--- config.mk ---
export PLATFORM = asap7
export DESIGN_NAME = word_entry_controller_flat
export DESIGN_NICKNAME = d
export VERILOG_FILES = /design/src/rtl/word_entry_controller_pkg.sv /design/src/rtl/word_entry_controller_if.sv /design/src/rtl/word_entry_controller_scan_code_classifier.sv /design/src/rtl/word_entry_controller.sv /design/src/flat_wrapper.sv
export SDC_FILE = /design/constraint.sdc
export NUM_CORES = 1
export LEC_CHECK = 0
export BUFFER_PORTS_ARGS = -buffer_cell BUFx2_ASAP7_75t_R
export CORE_MARGIN = 1
export CORE_UTILIZATION = 30
export CORNER = WC
export CTS_BUF_LIST = BUFx8_ASAP7_75t_R
export CTS_CLUSTER_DIAMETER = 40
export DETAILED_ROUTE_END_ITERATION = 16
export GPL_TIMING_DRIVEN = 0
export PLACE_DENSITY = 0.49
export SYNTH_ARGS = -nofsm -noshare
export SYNTH_HDL_FRONTEND = slang
export SYNTH_SLANG_ARGS = --single-unit
export TNS_END_PERCENT = 1
--- constraint.sdc ---
# times in ps, capacitances in fF
create_clock -name clk -period 1150 [get_ports clk]
set_input_delay 230 -clock clk [delete_from_list [all_inputs] [get_ports clk]]
set_output_delay 230 -clock clk [all_outputs]
set_load 2 [all_outputs]
--- src/rtl/word_entry_controller_pkg.sv ---
// rtl/word_entry_controller_pkg.sv - shared scan codes, key classes, states and LED layout
package word_entry_controller_pkg;

  localparam logic [7:0] SC_BKSP  = 8'h66;
  localparam logic [7:0] SC_ENTER = 8'h5A;
  localparam logic [7:0] SC_ESC   = 8'h76;
  localparam logic [7:0] SC_BREAK = 8'hF0;

  localparam logic [1:0] MODE_ID = 2'd2;

  localparam int LED_MODE_LSB  = 14;
  localparam int LED_COUNT_LSB = 11;
  localparam int LED_ERR_BIT   = 10;
  localparam int LED_FULL_BIT  = 9;
  localparam int LED_VALID_BIT = 8;

  typedef enum logic [2:0] {
    KC_NONE,
    KC_CHAR,
    KC_BKSP,
    KC_ENTER,
    KC_ESC,
    KC_BREAK,
    KC_OTHER
  } key_class_e;

  typedef enum logic [1:0] {
    ST_IDLE,
    ST_ENTRY,
    ST_FULL,
    ST_COMMIT
  } state_e;

  function automatic state_e state_from_count(input logic [2:0] cnt, input logic [2:0] depth);
    if (cnt == 3'd0)       return ST_IDLE;
    else if (cnt >= depth) return ST_FULL;
    else                   return ST_ENTRY;
  endfunction

endpackage

--- src/rtl/word_entry_controller_if.sv ---
// rtl/word_entry_controller_if.sv - committed-word valid/ready handshake
interface word_entry_controller_if;
  logic        commitValid;
  logic        commitReady;
  logic [31:0] commitWord;

  modport master (output commitValid, output commitWord, input commitReady);
  modport slave  (input commitValid, input commitWord, output commitReady);
endinterface

--- src/rtl/word_entry_controller_scan_code_classifier.sv ---
// rtl/word_entry_controller_scan_code_classifier.sv - scan code to key class; F0 is BREAK only with BREAK_CODE_FILTER_EN
module scan_code_classifier
  import word_entry_controller_pkg::*;
(
  input  logic [7:0] code_i,
  output key_class_e class_o
);

  always_comb begin
    class_o = KC_OTHER;
    case (code_i)
      8'h00:    class_o = KC_NONE;
      8'h1C, 8'h24, 8'h43, 8'h44, 8'h3C, 8'h32, 8'h21, 8'h23, 8'h2B,
      8'h34, 8'h33, 8'h4B, 8'h31, 8'h4D, 8'h2D, 8'h1B, 8'h2C:
                class_o = KC_CHAR;
      SC_BKSP:  class_o = KC_BKSP;
      SC_ENTER: class_o = KC_ENTER;
      SC_ESC:   class_o = KC_ESC;
`ifdef BREAK_CODE_FILTER_EN
      SC_BREAK: class_o = KC_BREAK;
`endif
      default:  class_o = KC_OTHER;
    endcase
  end

endmodule

--- src/rtl/word_entry_controller.sv ---
// rtl/word_entry_controller.sv - multi-character word entry with commit handshake; optional BREAK_CODE_FILTER_EN
module word_entry_controller
  import word_entry_controller_pkg::*;
#(
  parameter int DEPTH = 4
) (
  input  logic                           clk,
  input  logic                           rst_n,
  input  logic                           enable,
  input  logic [7:0]                     key,
  word_entry_controller_if.master        commit,
  output logic [31:0]                    displayOutput,
  output logic [15:0]                    ledOutput
);

  localparam logic [2:0] DEPTH_C = 3'(DEPTH);

  logic [31:0] buffer_q;
  logic [2:0]  count_q;
  state_e      state_q;
  logic [7:0]  key_prev_q;
  logic        err_q;
  logic        valid_q;
  logic [31:0] word_q;
`ifdef BREAK_CODE_FILTER_EN
  logic        break_q;
`endif

  key_class_e kclass;
  logic       key_evt;

  scan_code_classifier u_classifier (
    .code_i  (key),
    .class_o (kclass)
  );

  assign key_evt = enable && (key != 8'h00) && (key != key_prev_q);

  always_ff @(posedge clk or negedge rst_n) begin
    if (!rst_n) begin
      buffer_q   <= '0;
      count_q    <= '0;
      state_q    <= ST_IDLE;
      key_prev_q <= '0;
      err_q      <= 1'b0;
      valid_q    <= 1'b0;
      word_q     <= '0;
`ifdef BREAK_CODE_FILTER_EN
      break_q    <= 1'b0;
`endif
    end else begin
      key_prev_q <= key;
      if (state_q == ST_COMMIT) begin
        // Keys are ignored here; only the consumer's ready ends the commit.
        if (commit.commitReady) begin
          valid_q  <= 1'b0;
          buffer_q <= '0;
          count_q  <= '0;
          state_q  <= ST_IDLE;
        end
      end else if (key_evt) begin
`ifdef BREAK_CODE_FILTER_EN
        if (break_q) break_q <= 1'b0;
        else if (kclass == KC_BREAK) break_q <= 1'b1;
        else
`endif
        case (kclass)
          KC_CHAR: begin
            if (count_q < DEPTH_C) begin
              buffer_q <= {buffer_q[23:0], key};
              count_q  <= count_q + 3'd1;
              err_q    <= 1'b0;
              state_q  <= state_from_count(count_q + 3'd1, DEPTH_C);
            end else begin
              err_q <= 1'b1;
            end
          end
          KC_BKSP: begin
            if (count_q != 3'd0) begin
              buffer_q <= {8'h00, buffer_q[31:8]};
              count_q  <= count_q - 3'd1;
              state_q  <= state_from_count(count_q - 3'd1, DEPTH_C);
            end
          end
          KC_ESC: begin
            buffer_q <= '0;
            count_q  <= '0;
            err_q    <= 1'b0;
            state_q  <= ST_IDLE;
          end
          KC_ENTER: begin
            if (count_q != 3'd0) begin
              word_q  <= buffer_q;
              valid_q <= 1'b1;
              state_q <= ST_COMMIT;
            end
          end
          KC_OTHER: err_q <= 1'b1;
          default: ;
        endcase
      end
    end
  end

  assign commit.commitValid = valid_q;
  assign commit.commitWord  = word_q;
  assign displayOutput      = buffer_q;

  always_comb begin
    ledOutput = '0;
    ledOutput[LED_MODE_LSB +: 2]  = MODE_ID;
    ledOutput[LED_COUNT_LSB +: 3] = count_q;
    ledOutput[LED_ERR_BIT]        = err_q;
    ledOutput[LED_FULL_BIT]       = (state_q == ST_FULL);
    ledOutput[LED_VALID_BIT]      = valid_q;
  end

endmodule

--- src/flat_wrapper.sv ---
// flat-port wrapper written by rule: the top's interface ports become plain ports
module word_entry_controller_flat import word_entry_controller_pkg::*;
#(
  parameter int DEPTH = 4
)
  (clk, rst_n, enable, key, displayOutput, ledOutput, commit_commitValid, commit_commitWord, commit_commitReady);
  word_entry_controller_if commit_i ();
  input  logic clk;
  input  logic rst_n;
  input  logic enable;
  input  logic [7:0] key;
  output logic [31:0] displayOutput;
  output logic [15:0] ledOutput;
  output wire logic [$bits(commit_i.commitValid)-1:0] commit_commitValid;
  output wire logic [$bits(commit_i.commitWord)-1:0] commit_commitWord;
  input wire logic [$bits(commit_i.commitReady)-1:0] commit_commitReady;
  assign commit_commitValid = commit_i.commitValid;
  assign commit_commitWord = commit_i.commitWord;
  assign commit_i.commitReady = commit_commitReady;
  word_entry_controller #(.DEPTH(DEPTH)) u_core (.clk(clk), .rst_n(rst_n), .enable(enable), .key(key), .commit(commit_i), .displayOutput(displayOutput), .ledOutput(ledOutput));
endmodule
==> results.ini, run 1 <==
[worst_hold_path]
min-delay-path-class=flop to flop

[clock_network]
cts_tree=built
clk_latency_ps=78
ctsLongestPathBuffers=2
postCtsResizedCells=0
numCtsBuffers=9
postCtsSetupBuffers=0
ctsHtreeMaxLevel=3
clk_pin_slew_ps=25
cts-root-buf=BUFx8
cts_hold_buf=0
clock_sinks=79

[die]
die-area_um2=279.5
num_io_pins=93
core-area_um2=214.2
fp.dieW_um=16.72
rows=54
die_y_um=16.72
initial_core_util_pct=30.34

[critical_path]
cpMostUsedCell=BUFx3
crit_chain=BUFx2 -> BUFx3 -> INVx2 -> AND5x1 -> AND4x1 -> INVx1 -> OR3x1 -> BUFx3 -> BUFx3 -> NAND2x1 -> OA21x2
slowest_stage=AND4x1
end_kind=flop
critPathKind=input port to flop
slowest_delay_ps=79
crit_family=buffers and inverters
critPathArrivalTime_ps=722
critPathBufInv=6
cp.required_ps=1196
worst_setup_path_start_kind=input port
crit_fanout=10

[finish]
fill_cells=1122
syn2layout_area_growth_pct=24.30
utilization_pct=37.72
instances_no_fill=756
antenna_cells=0
finish.net_count=655
multi_input_area_um2=27.54
regArea_um2=29.95
drive_above_1_share_pct=37.96

[flow_run]
cap_violations=0

[yosys]
synthFlopType=DFFASRHQNx1
ys_seq_area_share_pct=46.08
synth_cell_types=38
syn_area_um2=64.98
ys_ff_latch=79
synthesis.instances=461
ys_async_sr_fraction_pct=100.0
postSynthAreaPerCell_um2=0.1410
ys.warnings.count=1

[place]
portBuffers=82
post-place-cells=740
hpwlAfterDp_mm=1.183
place_congestion=0.5321

[route]
post_drt_wl_per_cell_um=2.040
via_per_inst=6.296
drtPass1Iterations=4
drtIter0Drc=75
drt_wl_total_mm=1.542
drc=0
postRouteAntennaNets=0
vias=4760

[global_route]
m4_usage_pct=2.136
grt_use_total_pct=6.698
grt_max_degree=36
grt-ovfl-total=0
use_m3_pct=13.49
m2_usage_pct=15.35
grt_pass1_vias=4433
grt.busiest_layer=M2
grt_first_pass_wirelength_mm=2.382

[pwr]
power_density_nw_per_um2=3542
peakVddDrop_mv=0.9002
leakage_nw=840.0
p_total_uw=286.1

[sta]
period_share_pct=58.76
relSlewSlack_pct=69.09
rsz0062_at_grt=false
finalSetupViolations=0
finClkSkew_ps=4.706
tns_ps=0
max_freq_mhz=1480
period_minus_slack_ps=675.7
hold_slack_ps=91.26
worst_slew_pin_slew_ps=98.93
finalHoldViolCount=0
slew_violations=0

[outcome]
status=complete, no violations

==> cell usage after synthesis, types with 2 or more instances <==
cell type,instances,share of area (%)
INVx2,2,0.18
NOR3x1,2,0.49
INVx1,80,5.4
OA22x2,20,4.5
OA21x2,44,6.9
AOI21x1,30,5.4
DFFASRHQNx1,79,46
BUFx2,30,3.4
OR3x1,5,0.67
BUFx3,9,1.2
AND5x1,6,1.1
AND2x2,9,1.2
OA211x2,11,2.0
XOR2x2,2,0.49
BUFx6f,4,0.90
OR5x1,4,0.72
BUFx4f,2,0.36
AO21x1,14,1.9
AND3x1,24,3.2
AND4x1,10,1.6
NOR2x1,4,0.54
NAND2x1,40,5.4
AOI211x1,2,0.54
XNOR2x2,8,2.0
OAI21x1,2,0.36
OR4x1,6,0.94
==> state kept, by name (all words and copies together) (netlist names) <==
signal,flops
u_core.commit.commitValid,1
u_core.commit.commitWord,32
u_core.count_q,3
u_core.displayOutput,32
u_core.err_q,1
u_core.key_prev_q,8
u_core.state_q,2
==> layout by cell type, fill, tap and decap left out, types with 4 or more instances in the layout <==
cell type,instances
OA21x2,44
XNOR2x2,8
AO21x1,14
OR4x1,6
TIEHIx1,80
DFFASRHQNx1,79
BUFx2,111
INVx1,81
AND5x1,6
TIELOx1,9
AND2x2,9
INVx3,4
OR3x1,5
NOR2x1,4
BUFx3,9
AND4x1,10
AND3x1,24
OA22x2,20
NAND2x1,40
BUFx8,10
OR5x1,4
AOI21x1,30
BUFx6f,4
OA211x2,11
==> layer usage <==
layer	wire length, um	vias to the layer above
M1	-	1798
M2	638	2661
M3	760	237
M4	96	64
M5	46	0
M6	0	0
M7	0	-
==> cell families (layout without fill, tap and decap cells) <==
group | count (synthesis) | in the layout | share of synthesized area (%)
buffers and inverters | 127 | 227 | 11.40
AO/OA/AOI/OAI | 130 | 130 | 23.27
AND/OR/NAND/NOR | 113 | 113 | 16.65
flip-flops | 79 | 79 | 46.08
XOR/XNOR | 10 | 10 | 2.468
other | 2 | 89 | 0.1346
==> worst paths after layout <==
kind	end	slack [ps]	start	depth (start not counted)
max in group asynchronous	u_core.displayOutput[4]	905	rst_n	2
worst max register to register	u_core.displayOutput[7]	624	u_core.key_prev_q[3]	9
worst min-delay path	u_core.displayOutput[31]	91	u_core.displayOutput[31]	1
worst max-delay path	u_core.commit.commitWord[11]	474	key[0]	11
worst min register to register	u_core.displayOutput[31]	91	u_core.displayOutput[31]	1
min in group asynchronous	u_core.commit.commitWord[18]	159	rst_n	1
==> area by class of cell <==
cell class / count / share of cell area, %
inverter: 82 / 4.477
tap: 108 / 3.899
timing repair buffer: 84 / 8.231
sequential: 79 / 37.08
tie: 89 / 4.819
buffer: 45 / 4.693
clock inverter: 6 / 0.5415
clock buffer: 10 / 2.166
multi-input combinational: 253 / 34.10
==> metrics by stage <==
stage / setup slack (ps) / instance area (um^2)
2_1_floorplan: 474.6 / 68.79
3_3_place_gp: 400.9 / 77.92
3_5_place_dp: 397.0 / 78.59
4_1_cts: 477.4 / 80.77
5_1_grt: 463.5 / 80.77
6_report: 474.3 / 80.77
==> power breakdown <==
group / total [mW] / switching, mW / internal, mW / leakage [nW]
Combinational: 0.133 / 0.0692 / 0.0632 / 584
Clock: 0.0487 / 0.0240 / 0.0247 / 39.4
Sequential: 0.104 / 0.0188 / 0.0854 / 217
Note: power is estimated with default switching activity, not from simulation.
==> run 2, diff against run 1 <==
--- a/config.mk
+++ b/config.mk
@@ -5,6 +5,7 @@
 export SDC_FILE = /design/constraint.sdc
 export NUM_CORES = 1
 export LEC_CHECK = 0
+export ABC_AREA = 1
 export BUFFER_PORTS_ARGS = -buffer_cell BUFx2_ASAP7_75t_R
 export CORE_MARGIN = 1
 export CORE_UTILIZATION = 30
@@ -13,7 +14,7 @@
 export CTS_CLUSTER_DIAMETER = 40
 export DETAILED_ROUTE_END_ITERATION = 16
 export GPL_TIMING_DRIVEN = 0
-export PLACE_DENSITY = 0.49
+export PLACE_DENSITY = 0.5
 export SYNTH_ARGS = -nofsm -noshare
 export SYNTH_HDL_FRONTEND = slang
 export SYNTH_SLANG_ARGS = --single-unit
==> constraint.sdc (replaced) <==
# times in ps, capacitances in fF
create_clock -name clk -period 605 [get_ports clk]
set_input_delay 121 -clock clk [delete_from_list [all_inputs] [get_ports clk]]
set_output_delay 121 -clock clk [all_outputs]
set_load 2 [all_outputs]
==> results.ini, run 2 <==
[die]
rows=57  ; +5.6%
core-area_um2=238.5  ; +11%
die-area_um2=308.2  ; +10%
initial_core_util_pct=30.44  ; +0.091 points
num_io_pins=93  ; unchanged
die_y_um=17.56  ; +5.0%
fp.dieW_um=17.56  ; +5.0%

[critical_path]
r2r_setup_slack_ps=34  ; -590 ps
crit_end=u_core.commit.commitWord[24]
crit_fanout=10  ; unchanged
ff2ff_path_depth=10  ; +1
worstSetupStartpoint=u_core.state_q[1]
critPathKind=flop to flop
cp.required_ps=654  ; -542 ps
slowest_stage=DFFASRHQNx1
crit_chain=NOR2x1 -> INVx2 -> NAND2x1 -> AOI21x1 -> OAI21x1 -> INVx1 -> AND2x2 -> INVx1 -> BUFx2 -> AO21x1
end_kind=flop
regToRegEndpoint=u_core.commit.commitWord[24]
worstReg2RegStart=u_core.state_q[1]
cpMostUsedCell=INVx1
critPathArrivalTime_ps=620  ; -102 ps
worst_setup_path_start_kind=flop
slowest_delay_ps=107  ; +28 ps

[sta]
rsz0062_at_grt=false
slew_violations=0  ; unchanged
relSlewSlack_pct=46.50  ; -23 points
finalSetupViolations=0  ; unchanged
max_freq_mhz=1752
hold_slack_ps=43.86  ; -47.40 ps
worst_slew_pin_slew_ps=171.2  ; +72.28 ps
finalHoldViolCount=0  ; unchanged
period_share_pct=94.33
finClkSkew_ps=4.984  ; +0.2773 ps
period_minus_slack_ps=570.7

[yosys]
ys_async_sr_fraction_pct=100.0  ; unchanged
synth_top_area_share_pct=41.25  ; -4.8 points
syn_area_um2=72.59  ; +12%
ys.warnings.count=1  ; unchanged
ys_seq_area_share_pct=41.25  ; -4.8 points
synth_cell_types=32  ; -16%
synthFlopType=DFFASRHQNx1
ys_ff_latch=79  ; unchanged
postSynthAreaPerCell_um2=0.1317  ; -6.5%
synth_most_common_cell=INVx1
synth.area.top_cells=DFFASRHQNx1 (41%), OAI21x1 (8.4%), NAND2x1 (6.3%)
synthesis.instances=551  ; +20%
synth_common_cells=INVx1 (92), DFFASRHQNx1 (79), NAND2x1 (52), OAI21x1 (52), AO21x1 (50)
synth_top_cell_by_area=DFFASRHQNx1

[flow_run]
cap_violations=0  ; unchanged

[finish]
fill_cells=1273  ; +13%
instances_no_fill=852  ; +13%
drive_above_1_share_pct=26.56  ; -11 points
final_common_cell=BUFx2
syn2layout_area_growth_pct=21.99
final_cell_mix=BUFx2 (108), INVx1 (92), TIEHIx1 (80)
antenna_cells=0  ; unchanged
utilization_pct=37.13  ; -0.59 points
finish.net_count=745  ; +14%

[pwr]
leakage_nw=928.0  ; +10%
power_density_nw_per_um2=6026  ; +70%
peakVddDrop_mv=1.992  ; +120%
p_total_uw=533.6  ; +87%

[clock_network]
clock_sinks=79  ; unchanged
ctsLongestPathBuffers=2  ; unchanged
clk_pin_slew_ps=25  ; about the same
ctsHtreeMaxLevel=3  ; unchanged
cts-root-buf=BUFx8
cts_tree=built
clk_latency_ps=78  ; about the same
numCtsBuffers=9  ; unchanged
cts_hold_buf=0  ; unchanged

[outcome]
status=complete, no violations

[route]
drc=0  ; unchanged
drtIter0Drc=84  ; +12%
via_per_inst=6.144  ; -2.4%
vias=5235  ; +10%
post_drt_wl_per_cell_um=2.099  ; +2.9%
postRouteAntennaNets=0  ; unchanged
drt_wl_total_mm=1.788  ; +16%
drtPass1Iterations=3  ; -1

[global_route]
grt_max_degree=39  ; +8.3%
grt_use_total_pct=7.254  ; +0.56 points
grt_first_pass_wirelength_mm=2.785  ; +17%
grt-ovfl-total=0  ; unchanged
grt_pass1_vias=5114  ; +15%

[place]
place_congestion=0.5572  ; +4.7%
hpwlAfterDp_mm=1.411  ; +19%
portBuffers=82  ; unchanged
post-place-cells=836  ; +13%

[worst_hold_path]
min-delay-path-class=input port to flop

[run 2: per-stage QoR]
| step | setup slack [ps] | setup TNS, ps | area (um^2) |
|---|---|---|---|
| after floorplan | 46.16 | 0 | 76.40 |
| after global placement | -45.02 | -1869 | 85.70 |
| after detailed placement | -43.70 | -1896 | 86.37 |
| after CTS | 14.30 | 0 | 88.54 |
| after global routing | 17.12 | 0 | 88.56 |
| final | 34.28 | 0 | 88.56 |
[run 2: critical path, delay by kind of cell, from the launching register on]
kind                   cells  cell delay (ps)
AO/OA/AOI/OAI              3               78
flip-flops                 1              107
AND/OR/NAND/NOR            3              139
buffers and inverters      4              212
[run 2: area by class of cell]
cell class	instances	area (um^2)	share of cell area, %
Tie cell	89	3.893	4.396
Multi-Input combinational cell	331	34.53	38.99
Timing Repair Buffer	84	6.648	7.507
Clock buffer	9	1.575	1.778
Inverter	98	4.418	4.988
Sequential cell	79	29.95	33.82
Tap cell	114	3.324	3.754
Clock inverter	7	0.5978	0.6750
Buffer	41	3.630	4.099
[run 2: worst min-delay path by stage]
stage | to | start | depth (start not counted) | slack [ps]
after floorplan | u_core.commit.commitValid | rst_n | 0 | 93
after global placement | u_core.commit.commitWord[10] | u_core.commit.commitWord[10] | 2 | 102
after detailed placement | u_core.commit.commitWord[7] | u_core.commit.commitWord[7] | 2 | 102
after CTS | u_core.key_prev_q[3] | key[3] | 1 | 41
after global routing | u_core.key_prev_q[3] | key[3] | 1 | 39
final | u_core.key_prev_q[3] | key[3] | 1 | 44
[run 2: per-layer routing]
layer	global-route usage (%)	wire length, um	vias up
M7	0	0	-
M6	0	0	0
M5	1.540	39	0
M4	2.079	125	55
M3	14.97	901	221
M2	16.73	722	2947
M1	-	-	2012
[run 2: kinds of logic (layout without fill, tap and decap cells)]
kind of cell	Yosys count	after routing	share of synthesized area, %
AND/OR/NAND/NOR	182	182	24.16
other	2	89	0.1205
flip-flops	79	79	41.25
AO/OA/AOI/OAI	140	140	21.41
buffers and inverters	139	239	11.07
XOR/XNOR	9	9	1.988
[run 2: repair_timing]
item                                    in CTS  in global routing
setup buffers                                0                  0
endpoints found under the setup margin       0                 22
resized for setup                            0                  1
[run 2: power by group]
| group | internal (mW) | switching (mW) | leakage [nW] | total [mW] |
|---|---|---|---|---|
| Sequential | 0.129 | 0.0176 | 158 | 0.147 |
| Combinational | 0.109 | 0.184 | 730 | 0.293 |
| Clock | 0.0441 | 0.0494 | 39.2 | 0.0936 |
| Total | 0.282 | 0.251 | 928 | 0.534 |
==> run 3, diff against run 2 <==
--- a/config.mk
+++ b/config.mk
@@ -5,7 +5,6 @@
 export SDC_FILE = /design/constraint.sdc
 export NUM_CORES = 1
 export LEC_CHECK = 0
-export ABC_AREA = 1
 export BUFFER_PORTS_ARGS = -buffer_cell BUFx2_ASAP7_75t_R
 export CORE_MARGIN = 1
 export CORE_UTILIZATION = 30
@@ -14,7 +13,7 @@
 export CTS_CLUSTER_DIAMETER = 40
 export DETAILED_ROUTE_END_ITERATION = 16
 export GPL_TIMING_DRIVEN = 0
-export PLACE_DENSITY = 0.5
+export PLACE_DENSITY = 0.51
 export SYNTH_ARGS = -nofsm -noshare
 export SYNTH_HDL_FRONTEND = slang
 export SYNTH_SLANG_ARGS = --single-unit
==> results.ini, run 3 (synthesized netlist as in run 1, its figures left out) <==
[global_route]
grt_use_total_pct=6.641  ; -0.61 points
grt_pass1_vias=4388  ; -14%
grt_first_pass_wirelength_mm=2.362  ; -15%
grt_max_degree=37  ; -5.1%
m4_usage_pct=2.206  ; +0.13 points
grt.busiest_layer=M2
use_m3_pct=13.43  ; -1.5 points
grt-ovfl-total=0  ; unchanged
m2_usage_pct=14.87  ; -1.9 points

[route]
wl_m2_um=616  ; -15%
wl_m4_um=107  ; -14%
post_drt_wl_per_cell_um=2.015  ; -4.0%
drtIter0Drc=156  ; +86%
via_per_inst=6.273  ; +2.1%
postRouteAntennaNets=0  ; unchanged
m3_length_um=750  ; -17%
drc=0  ; unchanged
drt_wl_total_mm=1.521  ; -15%
drtPass1Iterations=4  ; +1
vias=4736  ; -9.5%

[sta]
finalHoldViolCount=0  ; unchanged
rsz0062_at_grt=false
worst_slew_pin_slew_ps=97.61  ; -73.60 ps
period_minus_slack_ps=561.9  ; -8.868 ps
slew_violations=0  ; unchanged
finalSetupViolations=0  ; unchanged
max_freq_mhz=1780  ; +1.6%
finClkSkew_ps=4.594  ; -0.3892 ps
relSlewSlack_pct=69.50  ; +23 points
period_share_pct=92.87  ; -1.5 points
tns_ps=0  ; unchanged

[die]
die-area_um2=279.5  ; -9.3%
rows=54  ; -5.3%
num_io_pins=93  ; unchanged
core-area_um2=214.2  ; -10%
fp.dieW_um=16.72  ; -4.8%
initial_core_util_pct=30.34  ; -0.091 points
die_y_um=16.72  ; -4.8%

[finish]
final_cell_mix=BUFx2 (111), INVx1 (81), TIEHIx1 (80)
instances_no_fill=755  ; -11%
final_common_cell=BUFx2
syn2layout_area_growth_pct=24.10
drive_above_1_share_pct=37.87  ; +11 points
antenna_cells=0  ; unchanged
design_area_um2=80.64  ; -8.9%
utilization_pct=37.66  ; +0.53 points
finish.net_count=655  ; -12%

[critical_path]
ff2ff_path_depth=9  ; -1
regToRegEndpoint=u_core.displayOutput[7]
cp.required_ps=651  ; -3 ps
worst_setup_path_start_kind=input port
worstReg2RegStart=u_core.key_prev_q[3]
critPathArrivalTime_ps=608  ; -12 ps
end_kind=flop
crit_fanout=10  ; unchanged
critPathKind=input port to flop
r2r_setup_slack_ps=86  ; +52 ps

[clock_network]
postCtsSetupBuffers=0  ; unchanged
cts_hold_buf=0  ; unchanged
numCtsBuffers=9  ; unchanged
ctsHtreeMaxLevel=3  ; unchanged
clock_sinks=79  ; unchanged
ctsLongestPathBuffers=2  ; unchanged
cts_tree=built
clk_pin_slew_ps=23  ; -2 ps
postCtsResizedCells=0  ; unchanged
cts-root-buf=BUFx8
clk_latency_ps=78  ; about the same

[worst_hold_path]
worstHoldStart=key[0]
min-delay-path-class=input port to flop
min_to=u_core.key_prev_q[0]
whs_path_depth=1  ; unchanged

[pwr]
power_density_nw_per_um2=6666  ; +11%
peakVddDrop_mv=1.657  ; -17%
leakage_nw=837.5  ; -9.7%

[place]
hpwlAfterDp_mm=1.170  ; -17%
dpl_cell_area_um2=78.59  ; -9.0%
place_congestion=0.5397  ; -3.1%
portBuffers=82  ; unchanged
post-place-cells=740  ; -11%

[outcome]
status=complete, no violations

[flow_run]
cap_violations=0  ; unchanged

[run 3: cell types whose count changed in the layout (fill, tap and decap cells not counted), sizes merged, moves of 11 or more]
cell / delta
OA21: +40
AO21: -35
OA211: +11
AOI21: +21
OAI21: -50
OR3: -11
AND3: -12
NOR2: -46
OA22: +14
INV: -18
AOI22: -13
NAND2: -26
[run 3: worst max path at each step]
stage,start,end,slack (ps),depth (start not counted)
after detailed placement,key[0],u_core.state_q[1],-41,11
after global routing,key[0],u_core.displayOutput[7],23,11
after global placement,key[0],u_core.state_q[1],-40,11
after CTS,key[0],u_core.displayOutput[7],41,11
after floorplan,key[2],u_core.state_q[1],39,10
final,key[0],u_core.commit.commitWord[13],43,11
[run 3: layout make-up]
cell class                      instances  area, um^2
Fill cell                            1113       133.5
Clock inverter                          5      0.3062
Clock buffer                           10       1.750
Buffer                                 45       3.791
Inverter                               82       3.616
Tap cell                              108       3.149
Timing Repair Buffer                   84       6.648
Tie cell                               89       3.893
Multi-Input combinational cell        253       27.54
Sequential cell                        79       29.95
[run 3: routing by layer]
layer | part of all wire (%) | vias up
M6 | 0 | 0
M1 | - | 1797
M2 | 40 | 2636
M5 | 3.2 | 0
M3 | 49 | 235
M7 | 0 | -
M4 | 7.0 | 68
[run 3: per-stage QoR]
step	setup WS (ps)	hold WS [ps]	power, mW
floorplan	38.63	85.76	0.3840
global placement	-39.85	91.85	0.4530
detailed placement	-41.25	90.95	0.4550
CTS	41.46	43.24	0.5436
global route	22.60	40.87	0.5617
finish	43.15	45.81	0.5375
[run 3: worst max-delay path, stage by stage]
cell     delay (ps)
BUFx2            25
BUFx3            40
INVx2            24
AND5x1           63
AND4x1           78
INVx1            36
OR3x1            51
BUFx3            48
BUFx3            56
NAND2x1          24
OA21x2           35
[run 3: power breakdown]
part	switching [mW]	internal [mW]	total, mW	leakage [nW]
clock network	0.0425	0.0457	0.0882	36.9
logic	0.131	0.120	0.251	584
registers	0.0354	0.162	0.198	217
total	0.208	0.328	0.538	838
